==> config.mk <==
export PLATFORM = ihp-sg13g2
export DESIGN_NAME = vram_arbiter
export DESIGN_NICKNAME = d
export VERILOG_FILES = /design/src/rtl/ppu_pkg.sv /design/src/rtl/rd_return_pipe.sv /design/src/rtl/vram_arbiter.sv
export SDC_FILE = /design/constraint.sdc
export NUM_CORES = 1
export LEC_CHECK = 0
export BUFFER_PORTS_ARGS = -buffer_cell sg13g2_buf_2
export CAP_MARGIN = 0
export CORE_UTILIZATION = 48
export CTS_CLUSTER_DIAMETER = 60
export DETAILED_ROUTE_END_ITERATION = 8
export PLACE_DENSITY = 0.94
export SYNTH_ARGS = -nofsm -noshare
export SYNTH_HDL_FRONTEND = slang
export SYNTH_SLANG_ARGS = --single-unit
==> constraint.sdc <==
create_clock -name clk -period 1.3 [get_ports clk]
set_input_delay 0 -clock clk [delete_from_list [all_inputs] [get_ports clk]]
set_output_delay 0 -clock clk [all_outputs]
set_load 0.01 [all_outputs]
==> src/rtl/ppu_pkg.sv <==
// ppu_pkg: shared types and constants for the PPU/CPU VRAM arbitration slice.
// Latency: n/a (types only).  Backpressure: n/a.
// Contents: ppu_mode_t, arb_state_t, owner_t, rd_tag_t, VRAM_AW, LOCK_RDATA.
package ppu_pkg;

  localparam int VRAM_AW = 13;
  localparam logic [7:0] LOCK_RDATA = 8'hFF;

  typedef enum logic [1:0] {
    MODE_HBLANK = 2'd0,
    MODE_VBLANK = 2'd1,
    MODE_OAM    = 2'd2,
    MODE_XFER   = 2'd3
  } ppu_mode_t;

  typedef enum logic [1:0] {
    S_IDLE = 2'd0,
    S_PPU  = 2'd1,
    S_CPU  = 2'd2,
    S_LOCK = 2'd3
  } arb_state_t;

  typedef enum logic [1:0] {
    OWN_NONE = 2'd0,
    OWN_PPU  = 2'd1,
    OWN_CPU  = 2'd2,
    OWN_LOCK = 2'd3
  } owner_t;

  // One return-pipe slot: a BRAM read (owned by PPU or CPU) and, independently,
  // a locked-out CPU read. Both can be issued in the same cycle.
  typedef struct packed {
    logic   bram_vld;
    owner_t bram_own;
    logic   lock_vld;
  } rd_tag_t;

endpackage

==> src/rtl/rd_return_pipe.sv <==
// rd_return_pipe: delays read tags by BRAM_LAT cycles and steers the returning
// data (bram_dout, or LOCK_RDATA for locked-out CPU reads) to the owner.
// Latency: rvalid exactly BRAM_LAT cycles after the grant; no backpressure.
// Ports: clk, rst (sync, active-high), tag_in, bram_dout -> ppu/cpu rvalid+rdata.
module rd_return_pipe
  import ppu_pkg::*;
#(
  parameter int BRAM_LAT = 1
) (
  input  logic       clk,
  input  logic       rst,
  input  rd_tag_t    tag_in,
  input  logic [7:0] bram_dout,
  output logic       ppu_rvalid,
  output logic [7:0] ppu_rdata,
  output logic       cpu_rvalid,
  output logic [7:0] cpu_rdata
);

  rd_tag_t    pipe_q [BRAM_LAT];
  rd_tag_t    head;
  logic       ppu_hit;
  logic       cpu_bram_hit;
  logic       cpu_lock_hit;
  logic [7:0] cpu_src;
  logic [7:0] ppu_hold_q;
  logic [7:0] cpu_hold_q;

  always_ff @(posedge clk) begin
    if (rst) begin
      for (int i = 0; i < BRAM_LAT; i++) pipe_q[i] <= '0;
    end else begin
      pipe_q[0] <= tag_in;
      for (int i = 1; i < BRAM_LAT; i++) pipe_q[i] <= pipe_q[i-1];
    end
  end

  always_comb begin
    head         = pipe_q[BRAM_LAT-1];
    ppu_hit      = head.bram_vld && (head.bram_own == OWN_PPU);
    cpu_bram_hit = head.bram_vld && (head.bram_own == OWN_CPU);
    cpu_lock_hit = head.lock_vld;
    cpu_src      = cpu_lock_hit ? LOCK_RDATA : bram_dout;
    // rst gating keeps in-flight reads from surfacing during the reset cycle
    // itself, before the pipe has been cleared by the first reset edge.
    ppu_rvalid   = !rst && ppu_hit;
    cpu_rvalid   = !rst && (cpu_bram_hit || cpu_lock_hit);
    ppu_rdata    = rst ? 8'h00 : (ppu_rvalid ? bram_dout : ppu_hold_q);
    cpu_rdata    = rst ? 8'h00 : (cpu_rvalid ? cpu_src : cpu_hold_q);
  end

  // rdata holds the last returned byte while rvalid is low.
  always_ff @(posedge clk) begin
    if (rst) begin
      ppu_hold_q <= 8'h00;
      cpu_hold_q <= 8'h00;
    end else begin
      if (ppu_rvalid) ppu_hold_q <= bram_dout;
      if (cpu_rvalid) cpu_hold_q <= cpu_src;
    end
  end

endmodule

==> src/rtl/vram_arbiter.sv <==
// vram_arbiter: single-port VRAM BRAM arbiter between PPU reads and CPU reads/writes.
// Latency: ack combinational in the grant cycle; rdata/rvalid BRAM_LAT cycles later.
// Backpressure: requester holds req until ack; PPU has priority, CPU gets in after
// STARVE_MAX consecutive PPU wins (not during the mode-3 window).
// Ports: clk, rst (sync, active-high); ppu_* read port; cpu_* read/write port;
// ppu_mode/lcd_on PPU status; bram_* to the VRAM block RAM.
// Build option: define VRAM_LOCKOUT_EN to ack CPU accesses inside the mode-3
// window without touching BRAM (reads return LOCK_RDATA, writes are dropped).
module vram_arbiter
  import ppu_pkg::*;
#(
  parameter int BRAM_LAT   = 1,
  parameter int STARVE_MAX = 8
) (
  input  logic               clk,
  input  logic               rst,
  input  logic               ppu_req,
  input  logic [VRAM_AW-1:0] ppu_a,
  output logic               ppu_ack,
  output logic [7:0]         ppu_rdata,
  output logic               ppu_rvalid,
  input  logic               cpu_req,
  input  logic               cpu_we,
  input  logic [VRAM_AW-1:0] cpu_a,
  input  logic [7:0]         cpu_wdata,
  output logic               cpu_ack,
  output logic [7:0]         cpu_rdata,
  output logic               cpu_rvalid,
  input  logic [1:0]         ppu_mode,
  input  logic               lcd_on,
  output logic [VRAM_AW-1:0] bram_a,
  output logic [7:0]         bram_din,
  output logic               bram_we,
  input  logic [7:0]         bram_dout
);

  localparam int SW = $clog2(STARVE_MAX + 1);
  localparam logic [SW-1:0] STARVE_TOP = SW'(STARVE_MAX);

  arb_state_t    state_q;
  arb_state_t    state_d;
  logic [SW-1:0] starve_cnt_q;
  logic          window;
  logic          starve_hit;
  logic          lock_ack;
  logic          cpu_gnt;
  logic          ppu_gnt;
  rd_tag_t       tag;

  always_ff @(posedge clk) begin
    if (rst) state_q <= S_IDLE;
    else     state_q <= state_d;
  end

  always_comb begin
    window     = lcd_on && (ppu_mode_t'(ppu_mode) == MODE_XFER);
    // The starvation override never applies inside the transfer window.
    starve_hit = (starve_cnt_q == STARVE_TOP) && !window;
`ifdef VRAM_LOCKOUT_EN
    lock_ack   = !rst && cpu_req && window;
`else
    lock_ack   = 1'b0;
`endif
    cpu_gnt    = !rst && cpu_req && !lock_ack && (!ppu_req || starve_hit);
    ppu_gnt    = !rst && ppu_req && !cpu_gnt;

    ppu_ack    = ppu_gnt;
    cpu_ack    = cpu_gnt || lock_ack;

    bram_a     = '0;
    bram_din   = 8'h00;
    bram_we    = 1'b0;
    if (ppu_gnt) begin
      bram_a   = ppu_a;
    end else if (cpu_gnt) begin
      bram_a   = cpu_a;
      bram_din = cpu_wdata;
      bram_we  = cpu_we;
    end

    tag.bram_vld = ppu_gnt || (cpu_gnt && !cpu_we);
    tag.bram_own = ppu_gnt ? OWN_PPU : (cpu_gnt ? OWN_CPU : OWN_NONE);
    tag.lock_vld = lock_ack && !cpu_we;

    // A PPU grant coinciding with a lockout ack still records the PPU.
    state_d = S_IDLE;
    if (ppu_gnt)       state_d = S_PPU;
    else if (cpu_gnt)  state_d = S_CPU;
    else if (lock_ack) state_d = S_LOCK;
  end

  always_ff @(posedge clk) begin
    if (rst) begin
      starve_cnt_q <= '0;
    end else if (!cpu_req || cpu_ack) begin
      starve_cnt_q <= '0;
    end else if (ppu_gnt && (starve_cnt_q != STARVE_TOP)) begin
      starve_cnt_q <= starve_cnt_q + SW'(1);
    end
  end

  // A waiting count can only exist right after a PPU grant.
  a_starve_after_ppu : assert property (@(posedge clk) disable iff (rst)
    (starve_cnt_q != '0) |-> (state_q == S_PPU));

  rd_return_pipe #(.BRAM_LAT(BRAM_LAT)) u_rd_return_pipe (
    .clk        (clk),
    .rst        (rst),
    .tag_in     (tag),
    .bram_dout  (bram_dout),
    .ppu_rvalid (ppu_rvalid),
    .ppu_rdata  (ppu_rdata),
    .cpu_rvalid (cpu_rvalid),
    .cpu_rdata  (cpu_rdata)
  );

endmodule
==> metrics.md, run 1 <==
| Metric | Value |
|---|---|
| Place WS | 0.2612 ns |
| Type of the worst setup path | flip-flop to primary output |
| Number of vias per cell | around 5 |
| Sequential share of power | between 60% and 70% |
| Drt initial violations | a little under 60 |
| Core Area | 4768 sq um |
| Wire per inst | 22.77 microns |
| IO Count | 92 |
| Clk buf depth | 2 |
| Fillers | ~230 |
| Largest net degree at the start of global routing | 9 |
| R2r startpoint | u_rd_return_pipe.pipe_q[0][2] |
| Status | complete, no violations |
| Fin nets | 326 |
| First-pass GRT wire length | between 9000 and 10000 microns |
| Power density over the cells | roughly 400 nW/um^2 |
| CTS tree | done |
| Setup crit start kind | flip-flop |
| Layout cell share with drive strength beyond 1 | around two fifths |
| Router iterations before antenna repair | 4 |
| DP Cell Count | approximately 270 |
| DRC | 0 |
| Combinational share of power | between 10% and 20% |
| Crit-path max FO | 8 |
| Gp weighted congestion | 0.5843 |
| MaxCap Viol Count | 0 |
| YS warnings | 1 |
| Final Max Slew Viols | 0 |
| Flops & latches, synth | 23 |
| Tap Cells | 0 |
| CP startpoint | starve_cnt_q[1] |
| Critical Path AT | 1.17 ns |
| Worst Hold Class | input pin to flip-flop |
| Number of buffers added on ports | 91 |
| Layout Cells excl Fill | around 280 |
| Switch Pwr | around 0.22 mW |
| Final hold vios | 0 |
| Worst Hold Launch | cpu_req |
| Clock insertion delay at the later pin of the skew report | between 0.15 and 0.2 ns |
| Max H-tree Level | 2 |
| Fin Setup TNS | 0 ns |
| CTS Sinks | 23 |
| Worst vdd ir | about 0.0025 V |
| Final worst slack | approximately 0.13 ns |
| Worst Setup End Kind | primary output |
| Post-synthesis cell type count | 26 |
| Cell Area, Synth | roughly 2400 sq um |
| Worst Skew | approximately 0.0053 ns |
| CTS clk-pin slew, worst paths | around 0.04 ns |
| Initial antenna violation count | 0 |
| Die height | between 100 and 150 microns |
| Synthesis-to-finish area growth | 45.03% |
| DP HPWL | ~5300 microns |
| Vias in the first global route | between 1000 and 1500 |
| Tmin final | between 1 and 1.5 ns |
| Max-fanout violation count | 0 |
| Die Footprint | approximately 11000 sq um |
| Slew margin rel. | 92.90% |
| Gr ovfl total | 0 |
| GRT Total Usage | about 8% |
| Total number of vias | 1357 |
| FP Rows | 18 |
| Hold WS | between 0.006 and 0.007 ns |
| CTS buffer count | 5 |
| Initial Util | about half |
| Gate Count Post-Synth | between 150 and 200 |
| Power share of the clock group | between 10% and 20% |
| Max Freq | between 800 and 900 MHz |
| Sw frac | 15.43% |
| DRT Wirelength | 6263 microns |
| CTS Root Cell | buf_4 |
| RSZ-0062 raised after global routing | false |
| Total inserted antenna cells | 0 |
| Final setup fails | 0 |
| Leakage | slightly above 100 nW |
| Seq/Total Area, Yosys | 47.08% |
| Internal power | about 1.2 mW |
| Die W | 105.6 microns |
| Worst-Margin Slew | about 0.18 ns |
| Worst EP required | around 1.3 ns |
| ANT nets after route | 0 |
| Mean post-synth cell area | 15.85 sq um |
| Final period util | between 90% and 100% |
-- cell usage after synthesis --
cell type | number | area (sq um)
nand2_1 | 31 | 225.0
dfrbpq_1 | 23 | 1127
and2_1 | 17 | 154.2
nor2_1 | 15 | 108.9
a21o_1 | 13 | 165.1
a21oi_1 | 10 | 90.72
mux2_1 | 8 | 145.2
nor2b_1 | 6 | 54.43
buf_2 | 5 | 45.36
nand3_1 | 4 | 36.29
buf_8 | 2 | 47.17
inv_1 | 2 | 10.89
xor2_1 | 2 | 29.03
a21oi_2 | 1 | 14.52
a221oi_1 | 1 | 14.52
and4_1 | 1 | 14.52
buf_4 | 1 | 14.52
inv_2 | 1 | 7.258
nand2_2 | 1 | 10.89
nand3b_1 | 1 | 12.70
nand4_1 | 1 | 10.89
nor2_2 | 1 | 10.89
nor2b_2 | 1 | 12.70
o21ai_1 | 1 | 9.072
tiehi | 1 | 7.258
xnor2_1 | 1 | 14.52
-- final timing paths --
path / endpoint / slack (ns) / cells after the start
worst max-delay path: bram_a[0] / 0.13 / 6
worst min-delay path: u_rd_return_pipe.pipe_q[0][1] / 0.006 / 3
worst max register to register: u_rd_return_pipe.ppu_hold_q[5] / 0.29 / 5
worst min register to register: u_rd_return_pipe.cpu_hold_q[2] / 0.30 / 2
-- layer usage --
metal   wire [microns]  GRT usage (%)  up-vias
Metal5               0              0        -
Metal4             118              0        0
Metal3            2244          10.43       22
Metal2            3900          22.89      594
Metal1               -              -      741
-- power groups by stage --
stage,registers [mW],logic (mW),clock network (mW)
finish,0.972,0.166,0.283
global route,0.971,0.182,0.318
CTS,0.972,0.163,0.288
detailed placement,0.984,0.159,0
global placement,0.983,0.154,0
floorplan,0.982,0.0732,0
-- sequential cells by signal, summed over array words and instances, names as in the netlist --
| signal | cells |
|---|---|
| u_rd_return_pipe.cpu_hold_q | 8 |
| u_rd_return_pipe.pipe_q | 3 |
| starve_cnt_q | 4 |
| u_rd_return_pipe.ppu_hold_q | 8 |
-- kinds of logic (layout without fill, tap and decap cells) --
logic type	Yosys count	in the layout	share of synthesized area, %
buf+inv	11	113	5.231
other cells	1	23	0.3033
mux	8	8	6.065
compound gates	26	26	12.28
flops	23	23	47.08
simple gates	79	79	27.22
xor+xnor	3	3	1.820
-- cells in the final DEF (no fill, tap or decap) --
cell type,n
nor2_2,1
nor2_1,15
a21oi_1,10
nor2b_2,2
a221oi_1,1
tiehi,23
and4_1,1
buf_1,8
nand2_2,1
and2_1,17
inv_2,1
nand4_1,1
o21ai_1,1
a21o_1,13
dfrbpq_1,23
nand3_1,4
buf_2,94
nand3b_1,1
buf_4,5
nor2b_1,5
a21oi_2,1
inv_1,3
dlygate4sd3_1,2
xor2_1,2
nand2_1,31
mux2_1,8
xnor2_1,1
-- cell type report --
cell class                 instances  area (sq um)  area share (%)
clock buffer                       5         72.58           2.091
clock inverter                     1         5.443          0.1568
inverter                           3         18.14          0.5227
multi-input combinational        116          1138           32.78
sequential                        23          1127           32.46
tie                               23         166.9           4.809
timing repair buffer             104         943.5           27.18
-- timing repair --
action                                 4_1_cts  5_1_grt
hold buffers                                 2        0
setup buffers                                0        0
endpoints found under the hold margin        2        0
resized for setup                            0        3
setup endpoints to repair                    0       17
-- metrics by stage --
step / power [mW] / util, % / cell area (sq um)
finish: 1.421 / 72.79 / 3471
global route: 1.472 / 72.79 / 3471
CTS: 1.423 / 72.64 / 3464
detailed placement: 1.142 / 70.32 / 3353
global placement: 1.138 / 70.32 / 3353
floorplan: 1.056 / - / 2553
-- worst max-delay path: stages (launching register included) --
cell and delay, ns:
dfrbpq_1 0.22, nor2_2 0.10, and4_1 0.26, buf_2 0.16, nor2_1 0.06, a21o_1 0.11
buf_2 0.08
(Power assumes the default switching activity.)
==> run 2, diff against run 1 <==
--- a/config.mk
+++ b/config.mk
@@ -8,8 +8,10 @@
 export BUFFER_PORTS_ARGS = -buffer_cell sg13g2_buf_2
 export CAP_MARGIN = 0
 export CORE_UTILIZATION = 48
+export CTS_BUF_LIST = sg13g2_buf_16
 export CTS_CLUSTER_DIAMETER = 60
 export DETAILED_ROUTE_END_ITERATION = 8
+export HOLD_SLACK_MARGIN = 0.03
 export PLACE_DENSITY = 0.94
 export SYNTH_ARGS = -nofsm -noshare
 export SYNTH_HDL_FRONTEND = slang
==> run 2 against run 1 <==
Compared with the run above:
- final cell count unchanged
- critical path depth did not move
- clock power rose to 2.7 times the previous value
- via count grew 1.3%
- largest power group unchanged
- largest cell class unchanged
- utilization grew 3.2 points
- total power rose by 34%
- final area up 4.3%
- non-clock buffer count is the same
- first-iteration DRC count increased by 39%
- setup slack worse by 0.032 ns
- register-to-register slack worse by 0.08 ns
- global-route usage rose by 0.41 points
==> metrics.md, run 2 (same netlist as run 1, synthesis figures left out) <==
| Metric | Value |
|---|---|
| Worst-Margin Slew | 0.2273 ns (+0.04933 ns) |
| Critical Path AT | 1.20 ns (+0.03 ns) |
| Die height | 105.6 microns (unchanged) |
| Router iterations before antenna repair | 4 (unchanged) |
| Design area | 3622 sq um (+4.3%) |
| Drt initial violations | 82 (+39%) |
| Worst Skew | 0.0006508 ns (-0.004666 ns) |
| Post-CTS Setup Bufs | 0 (unchanged) |
| First-pass GRT wire length | 9835 microns (+3.8%) |
| Fin nets | 326 (unchanged) |
| Leakage | 99.88 nW (-2.4%) |
| Type of the worst setup path | flip-flop to primary output |
| Largest net degree at the start of global routing | 9 (unchanged) |
| Post-layout util | 75.95% (+3.2 points) |
| Core Area | 4768 sq um (unchanged) |
| Reg2reg end | u_rd_return_pipe.ppu_hold_q[0] |
| Setup crit start kind | flip-flop |
| FP Rows | 18 (unchanged) |
| R2r startpoint | u_rd_return_pipe.pipe_q[0][2] |
| Tap Cells | 0 (unchanged) |
| IO Count | 92 (unchanged) |
| Worst EP required | 1.30 ns (about the same) |
| End point of the critical path | ppu_rdata[5] |
| Initial Util | 50.19% (unchanged) |
| Die W | 105.6 microns (unchanged) |
| Layout cell share with drive strength beyond 1 | 37.45% (-0.73 points) |
| MaxCap Viol Count | 0 (unchanged) |
| Fillers | 212 (-8.6%) |
| Placed Area | 3353 sq um (unchanged) |
| RSZ-0062 raised after global routing | false |
| Total number of vias | 1374 (+1.3%) |
| Tmin final | 1.203 ns (+0.03173 ns) |
| Final setup fails | 0 (unchanged) |
| Final Max Slew Viols | 0 (unchanged) |
| DRC | 0 (unchanged) |
| DRT Wirelength | 6503 microns (+3.8%) |
| Wire per inst | 23.65 microns (+3.8%) |
| Synthesis-to-finish area growth | 51.33% |
| ANT nets after route | 0 (unchanged) |
| Path depth of the worst reg2reg path | 5 (unchanged) |
| CP startpoint | u_rd_return_pipe.pipe_q[0][2] |
| Vias in the first global route | 1429 (+1.4%) |
| Worst vdd ir | 0.001409 V (-44%) |
| Worst Setup End Kind | primary output |
| CTS clk-pin slew, worst paths | 0.02 ns (-0.02 ns) |
| Max-fanout violation count | 0 (unchanged) |
| GRT Total Usage | 8.328% (+0.41 points) |
| Max H-tree Level | 2 (unchanged) |
| Final period util | 92.55% (+2.4 points) |
| Gr ovfl total | 0 (unchanged) |
| Final hold vios | 0 (unchanged) |
| Status | complete, no violations |
| DP HPWL | 5308 microns (unchanged) |
| R2R Setup Slk | 0.21 ns (-0.08 ns) |
| Initial antenna violation count | 0 (unchanged) |
| Worst Hold Class | input pin to flip-flop |
| Power density over the cells | 527.5 nW/um^2 (+29%) |
| Number of buffers added on ports | 91 (unchanged) |
| CTS buffer count | 5 (unchanged) |
| Metal3 routed WL | 2239 microns (-0.22%) |
| Most common cell after layout, fill and taps aside | buf_2 |
| Highest routed layer | Metal4 |
| Clock insertion delay at the later pin of the skew report | 0.13 ns (-0.05 ns) |
| CTS tree | done |
| Fin Setup TNS | 0 ns (unchanged) |
| Hold WS | 0.06871 ns (+0.06269 ns) |
| CTS Root Cell | buf_16 |
| Die Footprint | 11150 sq um (unchanged) |
| Metal2 WL | 4069 microns (+4.3%) |
| Regs by FF count | u_rd_return_pipe.cpu_hold_q (8), u_rd_return_pipe.ppu_hold_q (8), starve_cnt_q (4) |
| Total inserted antenna cells | 0 (unchanged) |
| Routed wl Metal4 | 193 microns (+64%) |
| Gp weighted congestion | 0.5843 (unchanged) |
| Most frequent cells in the layout | buf_2, nand2_1, dfrbpq_1, tiehi, and2_1 |
| Clk buf depth | 2 (unchanged) |
| CTS Sinks | 23 (unchanged) |
| Max Freq | 831.1 MHz (-2.6%) |
| Number of vias per cell | 4.996 (+1.3%) |
| Slew margin rel. | 90.94% (-2.0 points) |
| Crit-path max FO | 8 (unchanged) |
-- run 2: metal layers --
metal / track usage, % / vias up
Metal1: - / 741
Metal2: 24.57 / 602
Metal3: 10.26 / 31
Metal4: 0.4427 / 0
Metal5: 0 / -
-- run 2: final cells by class --
class,count,area [sq um],share of cell area [%]
Clock buffer,5,226.8,6.263
Tie cell,23,166.9,4.609
Clock inverter,1,5.443,0.1503
Timing Repair Buffer,104,939.9,25.95
Sequential cell,23,1127,31.11
Multi-Input combinational cell,116,1138,31.41
Inverter,3,18.14,0.5010
-- run 2: per-stage QoR --
stage | worst slack [ns] | total power [mW] | instances
global route | 0.003442 | 1.964 | 275
finish | 0.09684 | 1.910 | 275
floorplan | 0.4112 | 1.056 | 173
CTS | 0.04829 | 1.912 | 275
detailed placement | 0.2612 | 1.142 | 267
global placement | 0.3162 | 1.138 | 267
-- run 2: how the worst min path moves through the flow --
stage	start	to	slack, ns	cells after the start
finish	cpu_req	u_rd_return_pipe.pipe_q[0][1]	0.07	3
global route	cpu_req	u_rd_return_pipe.pipe_q[0][1]	0.08	3
floorplan	cpu_wdata[0]	bram_din[0]	0.07	1
detailed placement	cpu_we	u_rd_return_pipe.pipe_q[0][2]	0.15	2
global placement	cpu_we	u_rd_return_pipe.pipe_q[0][2]	0.15	2
CTS	cpu_req	u_rd_return_pipe.pipe_q[0][1]	0.06	3
-- run 2: repair_timing --
item / CTS / global route
gates resized for setup: 0 / 1
hold buffers: 2 / 0
endpoints found under the hold margin: 2 / 0
setup endpoints to repair: 0 / 11
-- run 2: report_power, final --
group          switching [mW]  total (mW)  internal (mW)
clock                   0.205       0.767          0.562
sequential            0.00329       0.977          0.974
combinational          0.0785       0.167         0.0886
total                   0.287        1.91           1.62
-- run 2: critical path, cell delays in order, from the launching register on --
cell	delay, ns
dfrbpq_1	0.16
nor2b_1	0.14
nand3b_1	0.17
buf_1	0.22
mux2_1	0.18
and2_1	0.10
buf_2	0.10
